==> src/rtl/dmem_access_ctrl_if.sv <==
// ============================================================================
// Module      : dmem_access_ctrl_if
// Description : Core request/response and RAM port bundle for dmem_access_ctrl.
// Revision    : 1.0 - initial release
// ============================================================================
`default_nettype none

interface dmem_access_ctrl_if #(
    parameter int ADDR_W = 12
);
    logic              req_valid;
    logic              req_ready;
    logic              req_write;
    logic [ADDR_W-1:0] req_addr;
    logic [31:0]       req_wdata;
    logic [1:0]        req_size;
    logic              req_signed;

    logic              rsp_valid;
    logic [31:0]       rsp_rdata;
    logic              rsp_err;

    logic              mem_en;
    logic              mem_we;
    logic [ADDR_W-3:0] mem_addr;
    logic [31:0]       mem_wdata;
    logic [31:0]       mem_rdata;

    modport slave (
        input  req_valid, req_write, req_addr, req_wdata, req_size, req_signed,
        input  mem_rdata,
        output req_ready, rsp_valid, rsp_rdata, rsp_err,
        output mem_en, mem_we, mem_addr, mem_wdata
    );

    modport master (
        output req_valid, req_write, req_addr, req_wdata, req_size, req_signed,
        output mem_rdata,
        input  req_ready, rsp_valid, rsp_rdata, rsp_err,
        input  mem_en, mem_we, mem_addr, mem_wdata
    );
endinterface

`default_nettype wire

==> src/rtl/dmem_access_ctrl.sv <==
// ============================================================================
// Module      : dmem_access_ctrl
// Description : Single-outstanding load/store responder for a word-wide RAM
//               without byte enables; sub-word stores use read-modify-write.
//               Optional: define DMEM_MISALIGN_TRAP_EN to fault misaligned
//               accesses instead of aligning them down.
// Revision    : 1.0 - initial release
// ============================================================================
`default_nettype none

module dmem_access_ctrl #(
    parameter int ADDR_W = 12
) (
    input  wire                 clk,
    input  wire                 rst_n,
    dmem_access_ctrl_if.slave   bus
);

    typedef enum logic [2:0] {
        S_IDLE  = 3'd0,
        S_READ  = 3'd1,
        S_WAIT  = 3'd2,
        S_WRITE = 3'd3,
        S_RESP  = 3'd4,
        S_ERR   = 3'd5
    } state_t;

    localparam logic [1:0] c_SZ_BYTE = 2'b00;
    localparam logic [1:0] c_SZ_HALF = 2'b01;
    localparam logic [1:0] c_SZ_WORD = 2'b10;
    localparam logic [1:0] c_SZ_ILL  = 2'b11;

    state_t            r_state;
    logic              r_write;
    logic [ADDR_W-1:0] r_addr;
    logic [31:0]       r_wdata;
    logic [1:0]        r_size;
    logic              r_signed;
    logic [31:0]       r_rdword;
    logic              r_rsp_valid;
    logic              r_rsp_err;
    logic [31:0]       r_rsp_rdata;

    logic              w_fault;

    function automatic logic [31:0] f_lane_extract(
        input logic [31:0] i_word,
        input logic [1:0]  i_lane,
        input logic [1:0]  i_size,
        input logic        i_sgn
    );
        logic [7:0]  w_b;
        logic [15:0] w_h;
        logic [31:0] w_res;
        case (i_lane)
            2'd0:    w_b = i_word[7:0];
            2'd1:    w_b = i_word[15:8];
            2'd2:    w_b = i_word[23:16];
            default: w_b = i_word[31:24];
        endcase
        w_h = i_lane[1] ? i_word[31:16] : i_word[15:0];
        case (i_size)
            c_SZ_BYTE: w_res = {{24{i_sgn & w_b[7]}}, w_b};
            c_SZ_HALF: w_res = {{16{i_sgn & w_h[15]}}, w_h};
            default:   w_res = i_word;
        endcase
        return w_res;
    endfunction

    function automatic logic [31:0] f_lane_merge(
        input logic [31:0] i_word,
        input logic [31:0] i_wdata,
        input logic [1:0]  i_lane,
        input logic [1:0]  i_size
    );
        logic [31:0] w_res;
        w_res = i_word;
        case (i_size)
            c_SZ_BYTE: begin
                case (i_lane)
                    2'd0:    w_res[7:0]   = i_wdata[7:0];
                    2'd1:    w_res[15:8]  = i_wdata[7:0];
                    2'd2:    w_res[23:16] = i_wdata[7:0];
                    default: w_res[31:24] = i_wdata[7:0];
                endcase
            end
            c_SZ_HALF: begin
                if (i_lane[1]) w_res[31:16] = i_wdata[15:0];
                else           w_res[15:0]  = i_wdata[15:0];
            end
            default: w_res = i_wdata;
        endcase
        return w_res;
    endfunction

`ifdef DMEM_MISALIGN_TRAP_EN
    logic w_misalign;
    assign w_misalign = ((bus.req_size == c_SZ_HALF) && bus.req_addr[0]) ||
                        ((bus.req_size == c_SZ_WORD) && (bus.req_addr[1:0] != 2'b00));
    assign w_fault    = (bus.req_size == c_SZ_ILL) || w_misalign;
`else
    // Misaligned accesses fall through: lane selection ignores the low bits
    // that would make them misaligned, which aligns them down for free.
    assign w_fault    = (bus.req_size == c_SZ_ILL);
`endif

    always_ff @(posedge clk) begin
        if (!rst_n) begin
            r_state     <= S_IDLE;
            r_write     <= 1'b0;
            r_addr      <= '0;
            r_wdata     <= '0;
            r_size      <= 2'b00;
            r_signed    <= 1'b0;
            r_rdword    <= '0;
            r_rsp_valid <= 1'b0;
            r_rsp_err   <= 1'b0;
            r_rsp_rdata <= '0;
        end else begin
            case (r_state)
                S_IDLE: begin
                    if (bus.req_valid) begin
                        r_write  <= bus.req_write;
                        r_addr   <= bus.req_addr;
                        r_wdata  <= bus.req_wdata;
                        r_size   <= bus.req_size;
                        r_signed <= bus.req_signed;
                        if (w_fault) begin
                            r_state     <= S_ERR;
                            r_rsp_valid <= 1'b1;
                            r_rsp_err   <= 1'b1;
                            r_rsp_rdata <= '0;
                        end else if (bus.req_write && (bus.req_size == c_SZ_WORD)) begin
                            r_state <= S_WRITE;
                        end else begin
                            r_state <= S_READ;
                        end
                    end
                end
                S_READ: begin
                    r_state <= S_WAIT;
                end
                S_WAIT: begin
                    r_rdword <= bus.mem_rdata;
                    if (r_write) begin
                        r_state <= S_WRITE;
                    end else begin
                        r_state     <= S_RESP;
                        r_rsp_valid <= 1'b1;
                        r_rsp_err   <= 1'b0;
                        r_rsp_rdata <= f_lane_extract(bus.mem_rdata, r_addr[1:0], r_size, r_signed);
                    end
                end
                S_WRITE: begin
                    r_state     <= S_RESP;
                    r_rsp_valid <= 1'b1;
                    r_rsp_err   <= 1'b0;
                    r_rsp_rdata <= '0;
                end
                S_RESP, S_ERR: begin
                    r_state     <= S_IDLE;
                    r_rsp_valid <= 1'b0;
                    r_rsp_err   <= 1'b0;
                end
                default: begin
                    r_state     <= S_IDLE;
                    r_rsp_valid <= 1'b0;
                    r_rsp_err   <= 1'b0;
                end
            endcase
        end
    end

    // RAM strobes are gated by rst_n so a reset mid-operation cannot write.
    assign bus.mem_en    = rst_n && ((r_state == S_READ) || (r_state == S_WRITE));
    assign bus.mem_we    = rst_n && (r_state == S_WRITE);
    assign bus.mem_addr  = r_addr[ADDR_W-1:2];
    assign bus.mem_wdata = f_lane_merge(r_rdword, r_wdata, r_addr[1:0], r_size);

    assign bus.req_ready = (r_state == S_IDLE);
    assign bus.rsp_valid = r_rsp_valid;
    assign bus.rsp_err   = r_rsp_err;
    assign bus.rsp_rdata = r_rsp_rdata;

endmodule

`default_nettype wire

==> src/flat_wrapper.sv <==
// flat-port wrapper written by rule: the top's interface ports become plain ports
module dmem_access_ctrl_flat 
#(
    parameter int ADDR_W = 12
)
  (clk, rst_n, bus_req_valid, bus_req_write, bus_req_addr, bus_req_wdata, bus_req_size, bus_req_signed, bus_mem_rdata, bus_req_ready, bus_rsp_valid, bus_rsp_rdata, bus_rsp_err, bus_mem_en, bus_mem_we, bus_mem_addr, bus_mem_wdata);
  dmem_access_ctrl_if #(.ADDR_W(ADDR_W)) bus_i ();
  input  wire clk;
  input  wire rst_n;
  input wire logic [$bits(bus_i.req_valid)-1:0] bus_req_valid;
  input wire logic [$bits(bus_i.req_write)-1:0] bus_req_write;
  input wire logic [$bits(bus_i.req_addr)-1:0] bus_req_addr;
  input wire logic [$bits(bus_i.req_wdata)-1:0] bus_req_wdata;
  input wire logic [$bits(bus_i.req_size)-1:0] bus_req_size;
  input wire logic [$bits(bus_i.req_signed)-1:0] bus_req_signed;
  input wire logic [$bits(bus_i.mem_rdata)-1:0] bus_mem_rdata;
  output wire logic [$bits(bus_i.req_ready)-1:0] bus_req_ready;
  output wire logic [$bits(bus_i.rsp_valid)-1:0] bus_rsp_valid;
  output wire logic [$bits(bus_i.rsp_rdata)-1:0] bus_rsp_rdata;
  output wire logic [$bits(bus_i.rsp_err)-1:0] bus_rsp_err;
  output wire logic [$bits(bus_i.mem_en)-1:0] bus_mem_en;
  output wire logic [$bits(bus_i.mem_we)-1:0] bus_mem_we;
  output wire logic [$bits(bus_i.mem_addr)-1:0] bus_mem_addr;
  output wire logic [$bits(bus_i.mem_wdata)-1:0] bus_mem_wdata;
  assign bus_i.req_valid = bus_req_valid;
  assign bus_i.req_write = bus_req_write;
  assign bus_i.req_addr = bus_req_addr;
  assign bus_i.req_wdata = bus_req_wdata;
  assign bus_i.req_size = bus_req_size;
  assign bus_i.req_signed = bus_req_signed;
  assign bus_i.mem_rdata = bus_mem_rdata;
  assign bus_req_ready = bus_i.req_ready;
  assign bus_rsp_valid = bus_i.rsp_valid;
  assign bus_rsp_rdata = bus_i.rsp_rdata;
  assign bus_rsp_err = bus_i.rsp_err;
  assign bus_mem_en = bus_i.mem_en;
  assign bus_mem_we = bus_i.mem_we;
  assign bus_mem_addr = bus_i.mem_addr;
  assign bus_mem_wdata = bus_i.mem_wdata;
  dmem_access_ctrl #(.ADDR_W(ADDR_W)) u_core (.clk(clk), .rst_n(rst_n), .bus(bus_i));
endmodule
==> config.mk <==
export PLATFORM = asap7
export DESIGN_NAME = dmem_access_ctrl_flat
export DESIGN_NICKNAME = d
export VERILOG_FILES = /design/src/rtl/dmem_access_ctrl_if.sv /design/src/rtl/dmem_access_ctrl.sv /design/src/flat_wrapper.sv
export SDC_FILE = /design/constraint.sdc
export NUM_CORES = 1
export LEC_CHECK = 0
export ABC_AREA = 1
export BUFFER_PORTS_ARGS = -buffer_cell BUFx4_ASAP7_75t_R
export CAP_MARGIN = 20
export CELL_PAD_IN_SITES_DETAIL_PLACEMENT = 0
export CELL_PAD_IN_SITES_GLOBAL_PLACEMENT = 1
export CORE_UTILIZATION = 44
export CORNER = BC
export CTS_BUF_LIST = BUFx4_ASAP7_75t_R BUFx8_ASAP7_75t_R
export DETAILED_ROUTE_END_ITERATION = 7
export PLACE_DENSITY_LB_ADDON = 0.12
export SETUP_SLACK_MARGIN = 20.0
export SLEW_MARGIN = 20
export SYNTH_ARGS = -nofsm -noshare
export SYNTH_HDL_FRONTEND = slang
export SYNTH_SLANG_ARGS = --single-unit
==> constraint.sdc <==
# times in ps, capacitances in fF
create_clock -name clk -period 235 [get_ports clk]
set_input_delay 11.75 -clock clk [delete_from_list [all_inputs] [get_ports clk]]
set_output_delay 11.75 -clock clk [all_outputs]
set_load 10 [all_outputs]
After elaboration in Yosys (flattened, before gate mapping)
Index checks and enable logic that the tools add are counted.
{ "word_totals": {"register_bits": 117, "inputBits": 83, "elab_cells": 64, "output_inout_bits": 79} }
{ "op_classes": {"n_mux": 28, "reduce_logical": 12, "bitwise_logic": 3, "eq_ne": 11} }
{ "op_table": {"columns": ["cell", "count"], "rows": [
  ["32-bit case mux with 2 select lines", 2],
  ["32-bit 2-to-1 mux", 3],
  ["32-bit case mux with 3 select lines", 1],
  ["8-bit 2-to-1 mux", 7],
  ["16-bit 2-to-1 mux", 3],
  ["8-bit case mux with 3 select lines", 1],
  ["3-bit case mux with 4 select lines", 1],
  ["3-bit 2-to-1 mux", 3],
  ["4-bit AND reduction", 2],
  ["2-bit equality test, second input constant", 3],
  ["3-bit by 2-bit equality test with 1-bit output, second input constant", 2],
  ["2-bit by 1-bit equality test with 1-bit output, second input constant", 2],
  ["2-bit logical NOT", 2],
  ["1-bit 2-to-1 mux", 4],
  ["2-bit inequality test, second input constant", 2],
  ["1-bit case mux with 4 select lines", 1],
  ["3-bit by 1-bit equality test with 1-bit output, second input constant", 1],
  ["1-bit logical AND", 3],
  ["3-bit logical NOT", 1],
  ["1-bit case mux with 3 select lines", 1],
  ["3-bit nonzero test", 1],
  ["3-bit OR reduction", 1],
  ["1-bit AND", 2],
  ["2-bit 2-to-1 mux", 1],
  ["other kinds (4)", 4]
]} }

Logic depth before layout (Yosys ltp)
{ "depth": {"word_depth": 9, "depth_mapped": 9} }

Worst setup path after synthesis
Ideal clock, no wire load.
{ "synth_timing": {"path_type": "flip-flop to output port", "startpoint": "register u_core.r_addr[1]", "endpoint": "output port bus_mem_wdata[24]", "t_required_ps": 223.2, "t_arrival_ps": 204.6, "path_stages_with_launch": 9, "setup_slack_ps": 18.6, "cell_sequence": "DFFHQNx1 -> BUFx6f -> BUFx3 -> NOR2x1 -> BUFx2 -> BUFx2 -> NOR2x1 -> AO21x1 -> AO221x1"} }
{ "synth_between": {"elab_chain_cells": 4, "word_cells_on_any_way": 7, "cone_classes": "eq/ne (2); mux (3); reduce/logical (2)"} }
{ "synth_lines": {"columns": ["item", "line_no", "rtl"], "rows": [
  ["from (decl)", "dmem_access_ctrl.sv:35", "logic [ADDR_W-1:0] r_addr;"],
  ["from (signal assigned)", "dmem_access_ctrl.sv:124", "r_addr <= bus.req_addr;"],
  ["2-bit by 1-bit equality test with 1-bit output (tied with other cells)", "dmem_access_ctrl.sv:80", "case (i_lane)"],
  ["3-bit OR reduction (no source line)", null, null],
  ["8-bit 2-to-1 mux", "dmem_access_ctrl.sv:80", null],
  ["32-bit case mux with 2 select lines *", "dmem_access_ctrl.sv:78", "case (i_size)"],
  ["to (decl)", "flat_wrapper.sv:24", "output wire logic [$bits(bus_i.mem_wdata)-1:0] bus_mem_wdata;"]
]} }
Every way passes the cells marked *; elsewhere a longest branch is shown, timed or not.

Worst setup path after layout
{ "layout_timing": {"startpoint": "register u_core.r_size[1]", "endpoint": "output port bus_mem_wdata[6]"} }
{ "layout_between": {"elab_chain_cells": 2, "word_cells_on_any_way": 3, "cone_classes": "eq/ne (1); mux (1); reduce/logical (1)"} }
{ "layout_lines": {"columns": ["item", "line_no", "rtl"], "rows": [
  ["from (decl)", "dmem_access_ctrl.sv:37", "logic [1:0] r_size;"],
  ["from (signal assigned)", "dmem_access_ctrl.sv:126", "r_size <= bus.req_size;"],
  ["2-bit by 1-bit equality test with 1-bit output / 2-bit logical NOT (equally long branches)", "dmem_access_ctrl.sv:78", null],
  ["32-bit case mux with 2 select lines *", "dmem_access_ctrl.sv:78", null]
]} }
Marked as above.

==> run metrics <==
gpl congestion=0.568; Overflow after GRT=0; final hold vios=0; DRC=0; Vias per Instance=6.68; # IOs=162; top cells by area, synth=DFFHQNx1 (37%), OA21x2 (15%), NAND2x1 (7.0%); instance count of the mapped netlist=760; critical path endpoint category=output port; PortBufs=161; layout cell share with drive strength beyond 1=0.565; All-Layer GR Usage=0.112; syn_nets=843; die width=16.5 um; top cell type's share of synthesized area=0.368; Skew-Pair Late Insertion Delay=58 ps; Util after Layout=0.640; CORE AREA=207 um2; Crit Path Class=flop to output port; switching pwr=1.90 mW; Max-Cap Viols=0; Final nets=1185; CTS sink count=117; CTS buffer count=17; register area share after synthesis=0.368; Tightest Hold Check Type=primary input to flop; CTS root buffer=BUFx4; Pwr Density=33500 nW/um2; H-tree Lvls=4; Clock Skew=3.87 ps; Yosys reg bits=117; CTS Buffer Depth=2; Hold Slack=2.11 ps; Ys Warns=1; Final period util=1.02; LEAKAGE=89.6 nW; Die Footprint=272 um2; Top FF cell, synth=DFFHQNx1; Seq pwr share=0.263; crit path DAT=229 ps; Sw Ratio=0.427; status=finished, violations left; worst-margin pin slew=152 ps; DRT Pass-1 Iters=6; CTS tree=done; Filler cells=1139; Async SR Flop Fraction=0; first-pass GRT wire length=3810 um; Syn Area/Cell=0.122 um2; Clk pwr share=0.159; Post-Syn Area=92.6 um2; vias in the first global route=7728; site row count=53; clock transition at the registers of the reported paths=12 ps; routed len/inst=2.05 um; Internal=2.54 mW; Chip Height=16.5 um; HPWL after DPL=1780 um; DR vias=8152; Slew headroom=0.525; Crit Path Max Fanout=7; Crit path required time=223 ps; Slew Limit Fails=0; Initial Util=0.447; final worst setup slack=-5.49 ps; unrepaired setup endpoints after global routing=true; FMAX=4160 MHz; Setup crit start kind=flop; cell taking the most area after synthesis=DFFHQNx1; WL final=2500 um; post-route ant nets=0; # diodes=0; Comb power frac=0.578; min Tclk post-route=240 ps; Layout area overhead=43.0%; First DRT Iteration DRCs=180; Max IR drop VDD=8.66 mV; Synth cell types=28; failing checks=negative setup slack; largest net degree at the start of global routing=84; Final setup viols=21
[worst max-delay path: stages (launching register included)]
cell and delay, ps:
DFFHQNx2 55, INVx3 14, AO21x2 23, NOR2x2 15, BUFx6f 18, NAND2x1 9
OA21x2 18, BUFx6f 16
[area by class of cell]
cell class                      instances  area [um2]  share of cell area
Clock buffer                           19        3.18              0.0240
Timing Repair Buffer                  387        36.6               0.276
Clock inverter                         13        1.01             0.00760
Tap cell                              106        3.09              0.0233
Inverter                              118        5.34              0.0403
Multi-Input combinational cell        461        49.0               0.370
Sequential cell                       117        34.2               0.258
[sequential cells by signal, indices dropped and copies added, names as in the netlist]
register / cells
u_core.r_rdword: 32
u_core.r_addr: 12
u_core.r_size: 2
u_core.r_wdata: 32
u_core.r_write: 1
u_core.bus.rsp_rdata: 32
u_core.r_signed: 1
u_core.r_state: 3
u_core.bus.rsp_valid: 1
u_core.bus.rsp_err: 1
[stage by stage]
step,power [mW],cell area (um2),worst slack (ps),std cells,TNS (ps)
global route,4.56,132,-13.8,1221,-269
CTS,4.37,130,-7.55,1204,-104
floorplan,2.94,92.6,20.5,760,0
global placement,3.36,110,26.1,991,0
detailed placement,3.37,110,21.7,991,0
finish,4.44,132,-5.49,1221,-59.6
[power by group through the flow]
stage / logic, mW / registers, mW / clock network [mW]
5_1_grt: 2.65 / 1.18 / 0.736
3_3_place_gp: 2.17 / 1.19 / 0
3_5_place_dp: 2.18 / 1.19 / 0
4_1_cts: 2.50 / 1.17 / 0.710
2_1_floorplan: 1.77 / 1.17 / 0
6_report: 2.57 / 1.17 / 0.706
[cell families (layout without fill, tap and decap cells)]
logic type,count (synthesis),after routing,synth area share
flip-flops,117,117,0.368
buffers and inverters,183,537,0.111
AO/OA/AOI/OAI,307,308,0.373
XOR/XNOR,1,1,0.00189
AND/OR/NAND/NOR,152,152,0.145
[Yosys cell counts, drive strengths merged (2+ instances only)]
cell	instances
NOR2	44
NAND2	74
OAI21	40
AO32	5
AOI22	13
AND2	23
AO21	18
OA21	138
OAI22	2
INV	118
AND3	8
BUF	65
OA211	20
DFFHQN	117
AO221	23
AO22	5
AOI21	42
[final timing paths]
path | startpoint | endpoint | slack (ps) | cells after the start
max | u_core.r_size[1] | bus_mem_wdata[6] | -5 | 7
min | bus_mem_rdata[9] | u_core.r_rdword[9] | 2 | 4
max reg2reg | u_core.r_addr[1] | u_core.bus.rsp_rdata[31] | 20 | 12
min reg2reg | u_core.r_addr[4] | u_core.r_addr[4] | 47 | 2
[metal layers]
| layer | wire (um) | track usage |
|---|---|---|
| M7 | 0 | 0 |
| M6 | 0 | 0 |
| M5 | 81 | 0.0289 |
| M4 | 244 | 0.0308 |
| M3 | 1230 | 0.232 |
| M2 | 948 | 0.253 |
[timing repair]
action	CTS	global route
hold buffers	157	5
setup buffers	21	11
pin swaps	14	34
gates resized for setup	99	20
hold endpoints to repair	115	5
gates cloned	3	1
setup endpoints to repair	32	62
[layout by cell type, fill, tap and decap left out, types with 7 or more instances in the layout]
cell,n
BUFx8,17
OA21x2,138
DFFHQNx1,113
NAND2x1,72
AO21x1,16
INVx3,8
AND3x1,7
INVx2,7
AOI22x1,13
NOR2x2,9
OA211x2,20
BUFx4,132
BUFx3,39
NOR2x1,35
AO221x1,21
BUFx6f,51
AND2x2,20
BUFx2,163
INVx1,111
AOI21x1,42
OAI21x1,40
No activity file was read; power rests on OpenSTA's default activity.
